**src/rtl/usb_tx_pkg.sv**
```systemverilog
// Shared types and defaults for the USB transmit bit sequencer.
package usb_tx_pkg;

  typedef enum logic [2:0] {
    ST_IDLE,
    ST_SYNC,
    ST_DATA,
    ST_EOP_SE0,
    ST_EOP_J
  } tx_seq_state_t;

  localparam logic [7:0] USB_SYNC_BYTE    = 8'h80;
  localparam int         USB_EOP_SE0_BITS = 2;

endpackage

```
**src/rtl/usb_tx_shifter.sv**
```systemverilog
// 8-bit LSB-first shift register with bit index; load takes priority over consume.
module usb_tx_shifter (
  input  logic       clk,
  input  logic       nRST,
  input  logic       load,
  input  logic [7:0] load_data,
  input  logic       consume,
  output logic       bit_out,
  output logic       last_bit
);

  logic [7:0] shift;
  logic [2:0] idx;

  always_ff @(posedge clk or negedge nRST) begin
    if (!nRST) begin
      shift <= '0;
      idx   <= '0;
    end else if (load) begin
      shift <= load_data;
      idx   <= '0;
    end else if (consume) begin
      shift <= {1'b0, shift[7:1]};
      idx   <= idx + 3'd1;
    end
  end

  assign bit_out  = shift[0];
  assign last_bit = (idx == 3'd7);

endmodule

```
**src/rtl/usb_tx_bit_sequencer.sv**
```systemverilog
// Frames packet bytes as SYNC, payload (LSB first), EOP and feeds the bit stuffer
// one bit per bit_tick, re-presenting a bit whenever the stuffer takes a stuff slot.
module usb_tx_bit_sequencer
  import usb_tx_pkg::*;
#(
  parameter logic [7:0] SYNC_PATTERN = USB_SYNC_BYTE,
  parameter int         EOP_SE0_BITS = USB_EOP_SE0_BITS
) (
  input  logic       clk,
  input  logic       nRST,
  input  logic       bit_tick,
  input  logic [7:0] tx_data,
  input  logic       tx_valid,
  input  logic       tx_last,
  output logic       tx_ready,
  output logic       stf_bit,
  output logic       stf_en,
  input  logic       stf_valid,
  output logic       tx_se0,
  output logic       tx_active,
  output logic       tx_done,
  output logic       tx_underrun
);

  localparam logic [2:0] EOP_LAST = 3'(EOP_SE0_BITS - 1);

  tx_seq_state_t state, state_next;

  logic [7:0] hold_data;
  logic       hold_last;
  logic       hold_full;
  logic       cur_last;
  logic [2:0] eop_cnt, eop_cnt_next;

  logic       accept;
  logic       consume;
  logic       last_bit;
  logic       sh_load;
  logic [7:0] sh_data;
  logic       unload;
  logic       done_next;
  logic       under_next;

  assign tx_ready  = !hold_full;
  assign accept    = tx_valid && !hold_full;
  assign stf_en    = bit_tick && ((state == ST_SYNC) || (state == ST_DATA));
  assign consume   = stf_en && stf_valid;
  assign tx_se0    = (state == ST_EOP_SE0);
  assign tx_active = (state != ST_IDLE);

  usb_tx_shifter u_shifter (
    .clk       (clk),
    .nRST      (nRST),
    .load      (sh_load),
    .load_data (sh_data),
    .consume   (consume),
    .bit_out   (stf_bit),
    .last_bit  (last_bit)
  );

  always_comb begin
    state_next   = state;
    eop_cnt_next = eop_cnt;
    sh_load      = 1'b0;
    sh_data      = hold_data;
    unload       = 1'b0;
    done_next    = 1'b0;
    under_next   = 1'b0;
    case (state)
      ST_IDLE: begin
        if (hold_full || accept) begin
          state_next = ST_SYNC;
          sh_load    = 1'b1;
          sh_data    = SYNC_PATTERN;
        end
      end
      ST_SYNC: begin
        if (consume && last_bit) begin
          state_next = ST_DATA;
          sh_load    = 1'b1;
          unload     = 1'b1;
        end
      end
      ST_DATA: begin
        if (consume && last_bit) begin
          if (cur_last) begin
            state_next = ST_EOP_SE0;
          end else if (hold_full) begin
            sh_load = 1'b1;
            unload  = 1'b1;
          end else begin
            // Starved mid-packet: abort straight into EOP.
            under_next = 1'b1;
            state_next = ST_EOP_SE0;
          end
        end
      end
      ST_EOP_SE0: begin
        if (bit_tick) begin
          if (eop_cnt == EOP_LAST) begin
            state_next   = ST_EOP_J;
            eop_cnt_next = '0;
          end else begin
            eop_cnt_next = eop_cnt + 3'd1;
          end
        end
      end
      ST_EOP_J: begin
        if (bit_tick) begin
          state_next = ST_IDLE;
          done_next  = 1'b1;
        end
      end
      default: state_next = ST_IDLE;
    endcase
  end

  always_ff @(posedge clk or negedge nRST) begin
    if (!nRST) begin
      state       <= ST_IDLE;
      eop_cnt     <= '0;
      tx_done     <= 1'b0;
      tx_underrun <= 1'b0;
    end else begin
      state       <= state_next;
      eop_cnt     <= eop_cnt_next;
      tx_done     <= done_next;
      tx_underrun <= under_next;
    end
  end

  // Holding register: refilled only while empty, so accept and unload never collide.
  always_ff @(posedge clk or negedge nRST) begin
    if (!nRST) begin
      hold_data <= '0;
      hold_last <= 1'b0;
      hold_full <= 1'b0;
      cur_last  <= 1'b0;
    end else begin
      if (accept) begin
        hold_data <= tx_data;
        hold_last <= tx_last;
        hold_full <= 1'b1;
      end else if (unload) begin
        hold_full <= 1'b0;
      end
      if (unload) begin
        cur_last <= hold_last;
      end
    end
  end

endmodule

```
**config.mk**
```make
export PLATFORM = ihp-sg13g2
export DESIGN_NAME = usb_tx_bit_sequencer
export DESIGN_NICKNAME = d
export VERILOG_FILES = /design/src/rtl/usb_tx_pkg.sv /design/src/rtl/usb_tx_shifter.sv /design/src/rtl/usb_tx_bit_sequencer.sv
export SDC_FILE = /design/constraint.sdc
export NUM_CORES = 1
export LEC_CHECK = 0
export BUFFER_PORTS_ARGS = -buffer_cell sg13g2_buf_2
export CORE_MARGIN = 25
export CORE_UTILIZATION = 41
export CTS_BUF_LIST = sg13g2_buf_4 sg13g2_buf_8
export DETAILED_ROUTE_END_ITERATION = 16
export PLACE_DENSITY_LB_ADDON = 0.08
export SETUP_SLACK_MARGIN = 0.4
export SYNTH_ARGS = -nofsm -noshare
export SYNTH_HDL_FRONTEND = slang
export SYNTH_SLANG_ARGS = --single-unit
```
**constraint.sdc**
```tcl
create_clock -name clk -period 1.1 [get_ports clk]
set_clock_uncertainty 0.15 [all_clocks]
set_input_delay 0.11 -clock clk [delete_from_list [all_inputs] [get_ports clk]]
set_output_delay 0.11 -clock clk [all_outputs]
set_load 0.01 [all_outputs]
```
==> impl_metrics.env, run 1 <==
export IMPL_dr_first_iter_drc_count=49
export IMPL_cts_buffer_depth=2
export IMPL_finalWorstSetupSlack_ps=-34.4
export IMPL_gp_congestion=0.482
export IMPL_report_power_total_mw=3.98
export IMPL_yosys_register_bits=30
export IMPL_max_slew_margin_pct=90.8
export IMPL_r2r_end="u_shifter.idx[2]$_DFFE_PN0P_"
export IMPL_power_leakage_nw=189
export IMPL_insertion_delay_ps=220
export IMPL_root_buffer="buf_4"
export IMPL_final_hold_viol_count=1
export IMPL_firstDrtPassIters=4
export IMPL_grt_pass1_wl_um=9090
export IMPL_tightest_slew_ps=230
export IMPL_die_h_um=131
export IMPL_core_region_area_um2=6400
export IMPL_vias=1351
export IMPL_hold_path_class="input pin to register"
export IMPL_violations="hold timing, setup timing"
export IMPL_nNetsFinal=251
export IMPL_arrival_ps=1070
export IMPL_cts_tree="built"
export IMPL_power_per_cell_area_nw_per_um2=1040
export IMPL_synth_top_cell_area_share_pct=54.0
export IMPL_h_tree_depth=3
export IMPL_clkSinkCount=30
export IMPL_clkTransAtPathRegs_ps=40
export IMPL_cts_hold_buf=10
export IMPL_crit_required_ps=1040
export IMPL_period_share_pct=103
export IMPL_nWellTaps=0
export IMPL_routed_via_density=5.58
export IMPL_crit_path_start="state[0]$_DFFE_PN0P_"
export IMPL_cp_end_kind="register"
export IMPL_cp_max_fo=3
export IMPL_rsz0062_at_grt="yes"
export IMPL_yosys_top_cells_area="dfrbpq_1 54%, nand3_1 8.7%, mux2_1 7.3%"
export IMPL_synth_ff_type="dfrbpq_1"
export IMPL_drv_fanout=0
export IMPL_netlist_area_um2=2720
export IMPL_io_pins=21
export IMPL_detail_route_antenna_nets=0
export IMPL_max_cap_violations=0
export IMPL_cp_slowest_cell="dfrbpq_2"
export IMPL_grt_pass1_vias=1447
export IMPL_cp_depth=5
export IMPL_fmax_mhz=882
export IMPL_path_buf_inv=1
export IMPL_drive_gt1_share_pct=33.5
export IMPL_min_period_ps=1130
export IMPL_pre_cts_ws_ps=-9.79
export IMPL_vdd_ir_drop_worst_mv=9.04
export IMPL_dieWidth_um=131
export IMPL_postSynthNetCount=170
export IMPL_worstRegToRegCells=5
export IMPL_crit_family="XOR/XNOR gates"
export IMPL_numCtsBuffers=9
export IMPL_grt_usage_pct=4.77
export IMPL_drc=0
export IMPL_max_stage_delay_ps=210
export IMPL_synth_area_leader_cell="dfrbpq_1"
export IMPL_layout_common_cells="28 x buf_2, 28 x buf_1, 26 x nand3_1"
export IMPL_cp_start_kind="register"
export IMPL_num_antenna_cells=0
export IMPL_io_buffers=20
export IMPL_wl_per_cell_um=23.1
export IMPL_synthToLayoutAreaGrowth_pct=41.1
export IMPL_syn_avg_cell_area_um2=17.4
export IMPL_final_area_um2=3840
export IMPL_synth_cell_types=23
export IMPL_overflow=0
export IMPL_post_dp_cell_area_um2=3100
export IMPL_worstPathCellList="xnor2_1 -> buf_1 -> nor4_1 -> xnor2_1 -> nor3_1"
export IMPL_syn_inst=156
export IMPL_seq_area_frac_synth_pct=54.0
export IMPL_antenna_found_initial=0
export IMPL_rrSetupSlack_ps=-30
export IMPL_hpwlAfterDp_um=3800
export IMPL_wl_um=5590
export IMPL_worstReg2RegStart="state[0]$_DFFE_PN0P_"
export IMPL_yosysWarnings=1
export IMPL_worst_path_most_repeated_cell="xnor2_1"
export IMPL_status="finished with violations"
export IMPL_critPathCapture="u_shifter.idx[2]$_DFFE_PN0P_"
export IMPL_whs_ps=-46.2
export IMPL_slew_violations=0
export IMPL_fp_dieArea_um2=17300
export IMPL_rows=21
export IMPL_critPathKind="register to register"
export IMPL_start_util_pct=42.5
export IMPL_finalSetupViolations=8
export IMPL_grt_max_degree=9
## cell usage after synthesis, types with 4 or more instances
master / n
nor2b_1: 8
nand2b_1: 6
nor2_1: 6
nand2_1: 4
buf_1: 4
dfrbpq_1: 30
nor3_1: 12
mux2_1: 11
o21ai_1: 11
xnor2_1: 6
nand3_1: 26
inv_1: 11
## state kept, by name (all words and copies together) (netlist names)
register         flops
tx_underrun          1
hold_full            1
u_shifter.shift      8
state                3
eop_cnt              3
u_shifter.idx        3
hold_data            8
tx_done              1
hold_last            1
cur_last             1
## metal layers
layer	share of wire [%]	track usage, %	wire, µm	up-vias
Metal3	42	7.51	2350	19
Metal2	56	12.1	3160	604
Metal5	0	0	0	-
Metal4	1.6	0	87	0
Metal1	-	-	-	728
## layout make-up
cell class              count  area, µm²
multi-input cells         107       1240
clock inverters             7       38.1
flip-flops and latches     30       1480
inverters                  11       61.7
fillers                   328       2560
clock buffers               9        131
repair buffers             78        894
## report_power, final
group | switching, mW | internal, mW
clock | 0.289 | 0.318
sequential | 0.153 | 2.01
combinational | 0.547 | 0.658
## logic make-up (layout without fill, tap and decap cells)
kind of cell | after synthesis | after routing | synth area share [%]
flip-flops | 30 | 30 | 54.0
XOR/XNOR | 6 | 6 | 3.20
AO/OA/AOI/OAI | 14 | 14 | 4.87
AND/OR/NAND/NOR | 76 | 76 | 25.6
multiplexers | 11 | 11 | 7.33
buffers and inverters | 19 | 105 | 5.00
## timing repair
| item | CTS | global route |
|---|---|---|
| resized for setup | 29 | 10 |
| setup endpoints to repair | 37 | 37 |
| pin swaps | 23 | 8 |
| setup buffers | 16 | 8 |
| endpoints found under the hold margin | 11 | 1 |
## how the worst min path moves through the flow
stage	end	depth (start not counted)	start
after floorplan	state[2]$_DFFE_PN0P_	1	bit_tick
after global placement	eop_cnt[0]$_DFFE_PN0P_	1	eop_cnt[0]$_DFFE_PN0P_
after detailed placement	eop_cnt[0]$_DFFE_PN0P_	1	eop_cnt[0]$_DFFE_PN0P_
after CTS	hold_full$_DFFE_PN0P_	3	tx_valid
after global routing	hold_full$_DFFE_PN0P_	3	tx_valid
final	hold_full$_DFFE_PN0P_	3	tx_valid
## tightest hold or removal path: stages
cell     delay, ps
buf_2           60
nor2_1          60
a21oi_2         40
## per-stage QoR
step           setup TNS [ps]  instances  utilization, %
3_5_place_dp            -40.9        192            48.4
4_1_cts                 -30.7        234            58.2
6_report                 -134        242            60.0
2_1_floorplan           -19.3        156               -
3_3_place_gp                0        192            48.4
5_1_grt                 -1080        242            60.0
Power figures use the tool's default switching activity.
==> run 2: changes to the inputs <==
CORE_UTILIZATION = 45   (was 41)
==> run 2 against run 1 <==
The flow now finishes without violations. Clock-buffer cell count did not move. Cell count increased by 2.5%. Global-route usage about the same. Utilization increased by 6.5 points. First-iteration DRC count up 24%. Largest power group unchanged. Worst setup slack gained 41 ps. Via count grew 2.3%. Largest cell class unchanged. Routed wire length fell by 5.1%. Hold slack improved by 85 ps. Critical path depth unchanged. Fmax up 3.7%. Non-clock buffer count increased by 6.
==> impl_metrics.env, run 2 (synthesis results as in run 1) <==
export IMPL_status="complete, no violations"
export IMPL_drc=0
export IMPL_numCtsBuffers=9
export IMPL_final_common_cell="buf_1"
export IMPL_power_per_cell_area_nw_per_um2=999
export IMPL_core_region_area_um2=5840
export IMPL_crit_family="simple AND/OR/NAND/NOR gates"
export IMPL_max_cap_violations=0
export IMPL_min_period_ps=1090
export IMPL_grt_pass1_wl_um=8390
export IMPL_vias=1382
export IMPL_dr_first_iter_drc_count=61
export IMPL_finalWorstSetupSlack_ps=6.55
export IMPL_insertion_delay_ps=220
export IMPL_wl_metal2_um=2940
export IMPL_hpwlAfterDp_um=3690
export IMPL_grt_pass1_vias=1435
export IMPL_cp_start_kind="register"
export IMPL_arrival_ps=1040
export IMPL_hold_path_class="input pin to register"
export IMPL_pre_cts_ws_ps=-3.14
export IMPL_hold_start="tx_valid"
export IMPL_crit_path_start="state[0]$_DFFE_PN0P_"
export IMPL_max_stage_delay_ps=230
export IMPL_metal4WireLength_um=97
export IMPL_drv_fanout=0
export IMPL_max_slew_margin_pct=90.9
export IMPL_final_setup_tns_ps=0
export IMPL_num_antenna_cells=0
export IMPL_critPathKind="register to register"
export IMPL_nNetsFinal=257
export IMPL_fmax_mhz=915
export IMPL_antenna_found_initial=0
export IMPL_die_h_um=128
export IMPL_metal3_length_um=2270
export IMPL_gp_congestion=0.485
export IMPL_rows=20
export IMPL_wl_um=5310
export IMPL_clkTransAtPathRegs_ps=40
export IMPL_start_util_pct=46.6
export IMPL_cp_end_kind="register"
export IMPL_root_buffer="buf_4"
export IMPL_layout_common_cells="34 x buf_1, 26 x nand3_1, 26 x buf_2"
export IMPL_cts_buffer_depth=2
export IMPL_nWellTaps=0
export IMPL_slew_violations=0
export IMPL_worstReg2RegStart="state[0]$_DFFE_PN0P_"
export IMPL_h_tree_depth=3
export IMPL_reg_top3="hold_data x8, u_shifter.shift x8"
export IMPL_overflow=0
export IMPL_report_power_total_mw=3.88
export IMPL_worstPathCellList="buf_8 -> nor2b_2 -> buf_1 -> and3_1 -> mux2_1"
export IMPL_clkSinkCount=30
export IMPL_power_leakage_nw=156
export IMPL_cts_tree="built"
export IMPL_detail_route_antenna_nets=0
export IMPL_tightest_slew_ps=229
export IMPL_cp_max_fo=5
export IMPL_vdd_ir_drop_worst_mv=7.13
export IMPL_cp_slowest_cell="dfrbpq_2"
export IMPL_grt_max_degree=9
export IMPL_firstDrtPassIters=4
export IMPL_finalSetupViolations=0
export IMPL_routed_via_density=5.57
export IMPL_top_layer="Metal4"
export IMPL_synthToLayoutAreaGrowth_pct=42.7
export IMPL_fp_dieArea_um2=16300
export IMPL_path_buf_inv=2
export IMPL_period_share_pct=99.4
export IMPL_final_hold_viol_count=0
export IMPL_dieWidth_um=128
export IMPL_io_pins=21
export IMPL_drive_gt1_share_pct=32.3
export IMPL_wl_per_cell_um=21.4
export IMPL_crit_required_ps=1050
export IMPL_grt_usage_pct=4.75
export IMPL_rsz0062_at_grt="yes"
export IMPL_io_buffers=20
[run 2: changes by cell type in the layout (fill, tap and decap cells not counted), sizes merged]
cell,before,now
buf,77,83
[run 2: layout make-up]
class,instances,area [µm²]
clock inverter,7,38.1
timing repair buffer,84,949
sequential,30,1480
multi-input combinational,107,1220
clock buffer,9,131
inverter,11,61.7
fill,279,1960
[run 2: path summary, 6_finish.rpt]
kind	to	slack, ps	depth (start not counted)
max in group asynchronous	hold_data[1]$_DFFE_PN0P_	360	2
max reg2reg	eop_cnt[1]$_DFFE_PN0P_	7	5
min reg2reg	tx_underrun$_DFF_PN0_	130	1
min in group asynchronous	hold_data[3]$_DFFE_PN0P_	120	2
min	hold_full$_DFFE_PN0P_	40	4
max	eop_cnt[1]$_DFFE_PN0P_	7	5
[run 2: metrics by stage]
stage	utilization (%)	hold WS, ps	std cells	instance area, µm²
CTS	63.0	-38.9	233	3680
global route	66.5	41.6	248	3880
global placement	53.4	123	195	3120
finish	66.5	38.8	248	3880
floorplan	-	41.0	156	2820
detailed placement	53.4	124	195	3120
[run 2: tightest hold or removal path, delay by kind of cell]
| family | cells | cell delay, ps |
|---|---|---|
| compound gates | 1 | 40 |
| buf+inv | 2 | 150 |
| simple gates | 1 | 40 |
[run 2: metal layers]
metal	GRT usage, %	vias to the layer above
Metal1	-	736
Metal3	7.54	18
Metal4	0.175	0
Metal5	0	-
Metal2	11.8	628
[run 2: report_power, final]
part | total [mW] | switching, mW | internal [mW]
registers | 2.16 | 0.146 | 2.01
clock network | 0.606 | 0.288 | 0.318
logic | 1.11 | 0.506 | 0.608
[run 2: repair_timing]
item                       CTS  global route
hold buffers                 9             1
resized for setup           28            13
pin swaps                   18            25
hold endpoints to repair    12             3
setup endpoints to repair   37            37
setup buffers               13            14
==> run 3: changes to the inputs <==
CORE_UTILIZATION = 53   (was 45)
==> run 3 against run 2 <==
The flow now finishes with violations (hold timing, setup timing). Critical path type unchanged. Cell count fell by 5.2%. Highest routed layer unchanged. Flip-flop and latch count did not move. Clock power is 3.8% lower. Sequential power about the same. Via count up 1.7%.
==> impl_metrics.env, run 3 (synthesis results as in run 1) <==
export IMPL_status="finished with violations"
export IMPL_violations="hold timing, setup timing"
export IMPL_power_per_cell_area_nw_per_um2=1040
export IMPL_cp_end_kind="register"
export IMPL_vdd_ir_drop_worst_mv=8.59
export IMPL_arrival_ps=1060
export IMPL_drive_gt1_share_pct=34.0
export IMPL_min_period_ps=1120
export IMPL_cts_tree="built"
export IMPL_overflow=0
export IMPL_hold_depth=2
export IMPL_critPathKind="register to register"
export IMPL_grt_usage_pct=5.83
export IMPL_grt_pass1_vias=1460
export IMPL_dieWidth_um=122
export IMPL_report_power_total_mw=3.87
export IMPL_grt_pass1_wl_um=9280
export IMPL_h_tree_depth=3
export IMPL_insertion_delay_ps=220
export IMPL_max_slew_margin_pct=90.1
export IMPL_grt_max_degree=9
export IMPL_nNetsFinal=245
export IMPL_cts_buffer_depth=2
export IMPL_finalSetupViolations=3
export IMPL_final_common_cell="buf_2"
export IMPL_rsz0062_at_grt="yes"
export IMPL_hold_path_class="input pin to register"
export IMPL_num_antenna_cells=0
export IMPL_slew_violations=0
export IMPL_io_buffers=20
export IMPL_reg_top3="hold_data x8, u_shifter.shift x8"
export IMPL_dr_first_iter_drc_count=104
export IMPL_numCtsBuffers=9
export IMPL_layout_common_cells="31 x buf_2, 26 x nand3_1, 24 x dfrbpq_1"
export IMPL_synthToLayoutAreaGrowth_pct=36.9
export IMPL_fp_dieArea_um2=14800
export IMPL_whs_ps=-46.4
export IMPL_fmax_mhz=896
export IMPL_drv_fanout=0
export IMPL_worstRegToRegCells=5
export IMPL_max_cap_violations=0
export IMPL_nWellTaps=0
export IMPL_detail_route_antenna_nets=0
export IMPL_routed_via_density=5.98
export IMPL_hpwlAfterDp_um=4080
export IMPL_cp_slowest_cell="or2_1"
export IMPL_max_stage_delay_ps=200
export IMPL_cts_hold_buf=8
export IMPL_fillers=199
export IMPL_io_pins=21
export IMPL_start_util_pct=56.3
export IMPL_wl_per_cell_um=24.7
export IMPL_tightest_slew_ps=248
export IMPL_vias=1405
export IMPL_clkSinkCount=30
export IMPL_root_buffer="buf_4"
export IMPL_final_util_pct=77.1
export IMPL_rows=18
export IMPL_worstPathCellList="nand4_1 -> or2_1 -> buf_8 -> o21ai_1 -> nand3_1"
export IMPL_period_share_pct=101
export IMPL_final_setup_tns_ps=-32.9
export IMPL_crit_family="simple AND/OR/NAND/NOR gates"
export IMPL_firstDrtPassIters=4
export IMPL_power_leakage_nw=101
export IMPL_cp_depth=5
export IMPL_clkTransAtPathRegs_ps=40
export IMPL_crit_required_ps=1040
export IMPL_finalWorstSetupSlack_ps=-15.7
export IMPL_core_region_area_um2=4830
export IMPL_cp_max_fo=8
export IMPL_final_hold_viol_count=2
export IMPL_path_buf_inv=1
export IMPL_wl_um=5800
export IMPL_cp_start_kind="register"
export IMPL_die_h_um=122
export IMPL_gp_congestion=0.467
export IMPL_antenna_found_initial=0
export IMPL_drc=0
==> run 3: metal layers <==
metal | wire [µm] | GRT usage [%] | part of all wire (%)
Metal5 | 0 | 0 | 0
Metal2 | 3090 | 14.8 | 53
Metal3 | 2440 | 8.90 | 42
Metal4 | 272 | 0.323 | 4.7
==> run 3: where the power goes <==
part / switching, mW / internal [mW]
clock network: 0.268 / 0.315
registers: 0.146 / 2.01
logic: 0.545 / 0.583
total: 0.959 / 2.91
==> run 3: per-stage QoR <==
stage,setup slack [ps],cells,hold slack [ps],cell area [µm²]
finish,-15.7,235,-46.4,3730
global route,-74.9,235,-62.7,3730
CTS,6.01,230,-56.4,3620
detailed placement,-17.8,193,126,3090
global placement,14.9,193,120,3090
floorplan,-19.3,156,41.0,2820
==> run 3: cell type report <==
class | instances | area, µm² | share of cell area (%)
Sequential cell | 30 | 1480 | 39.7
Multi-Input combinational cell | 107 | 1220 | 32.7
Timing Repair Buffer | 72 | 804 | 21.6
Clock buffer | 9 | 131 | 3.51
Inverter | 11 | 59.9 | 1.61
Clock inverter | 6 | 32.7 | 0.876
==> run 3: repair_timing <==
action                                 4_1_cts  5_1_grt
gates resized for setup                     27       12
pin swaps                                   25       13
endpoints found under the hold margin       10        2
gates cloned                                 0        0
setup buffers                               14        5
setup endpoints to repair                   37       37
==> run 3: worst paths after layout <==
path | start | to | slack (ps)
setup / recovery | u_shifter.idx[2]$_DFFE_PN0P_ | u_shifter.shift[3]$_DFFE_PN0P_ | -20
hold / removal | tx_data[6] | hold_data[6]$_DFFE_PN0P_ | -50
setup reg to reg | u_shifter.idx[2]$_DFFE_PN0P_ | u_shifter.shift[3]$_DFFE_PN0P_ | -20
hold reg to reg | eop_cnt[0]$_DFFE_PN0P_ | eop_cnt[0]$_DFFE_PN0P_ | 130
max in group asynchronous | nRST | u_shifter.shift[5]$_DFFE_PN0P_ | 450
min in group asynchronous | nRST | hold_data[5]$_DFFE_PN0P_ | 150
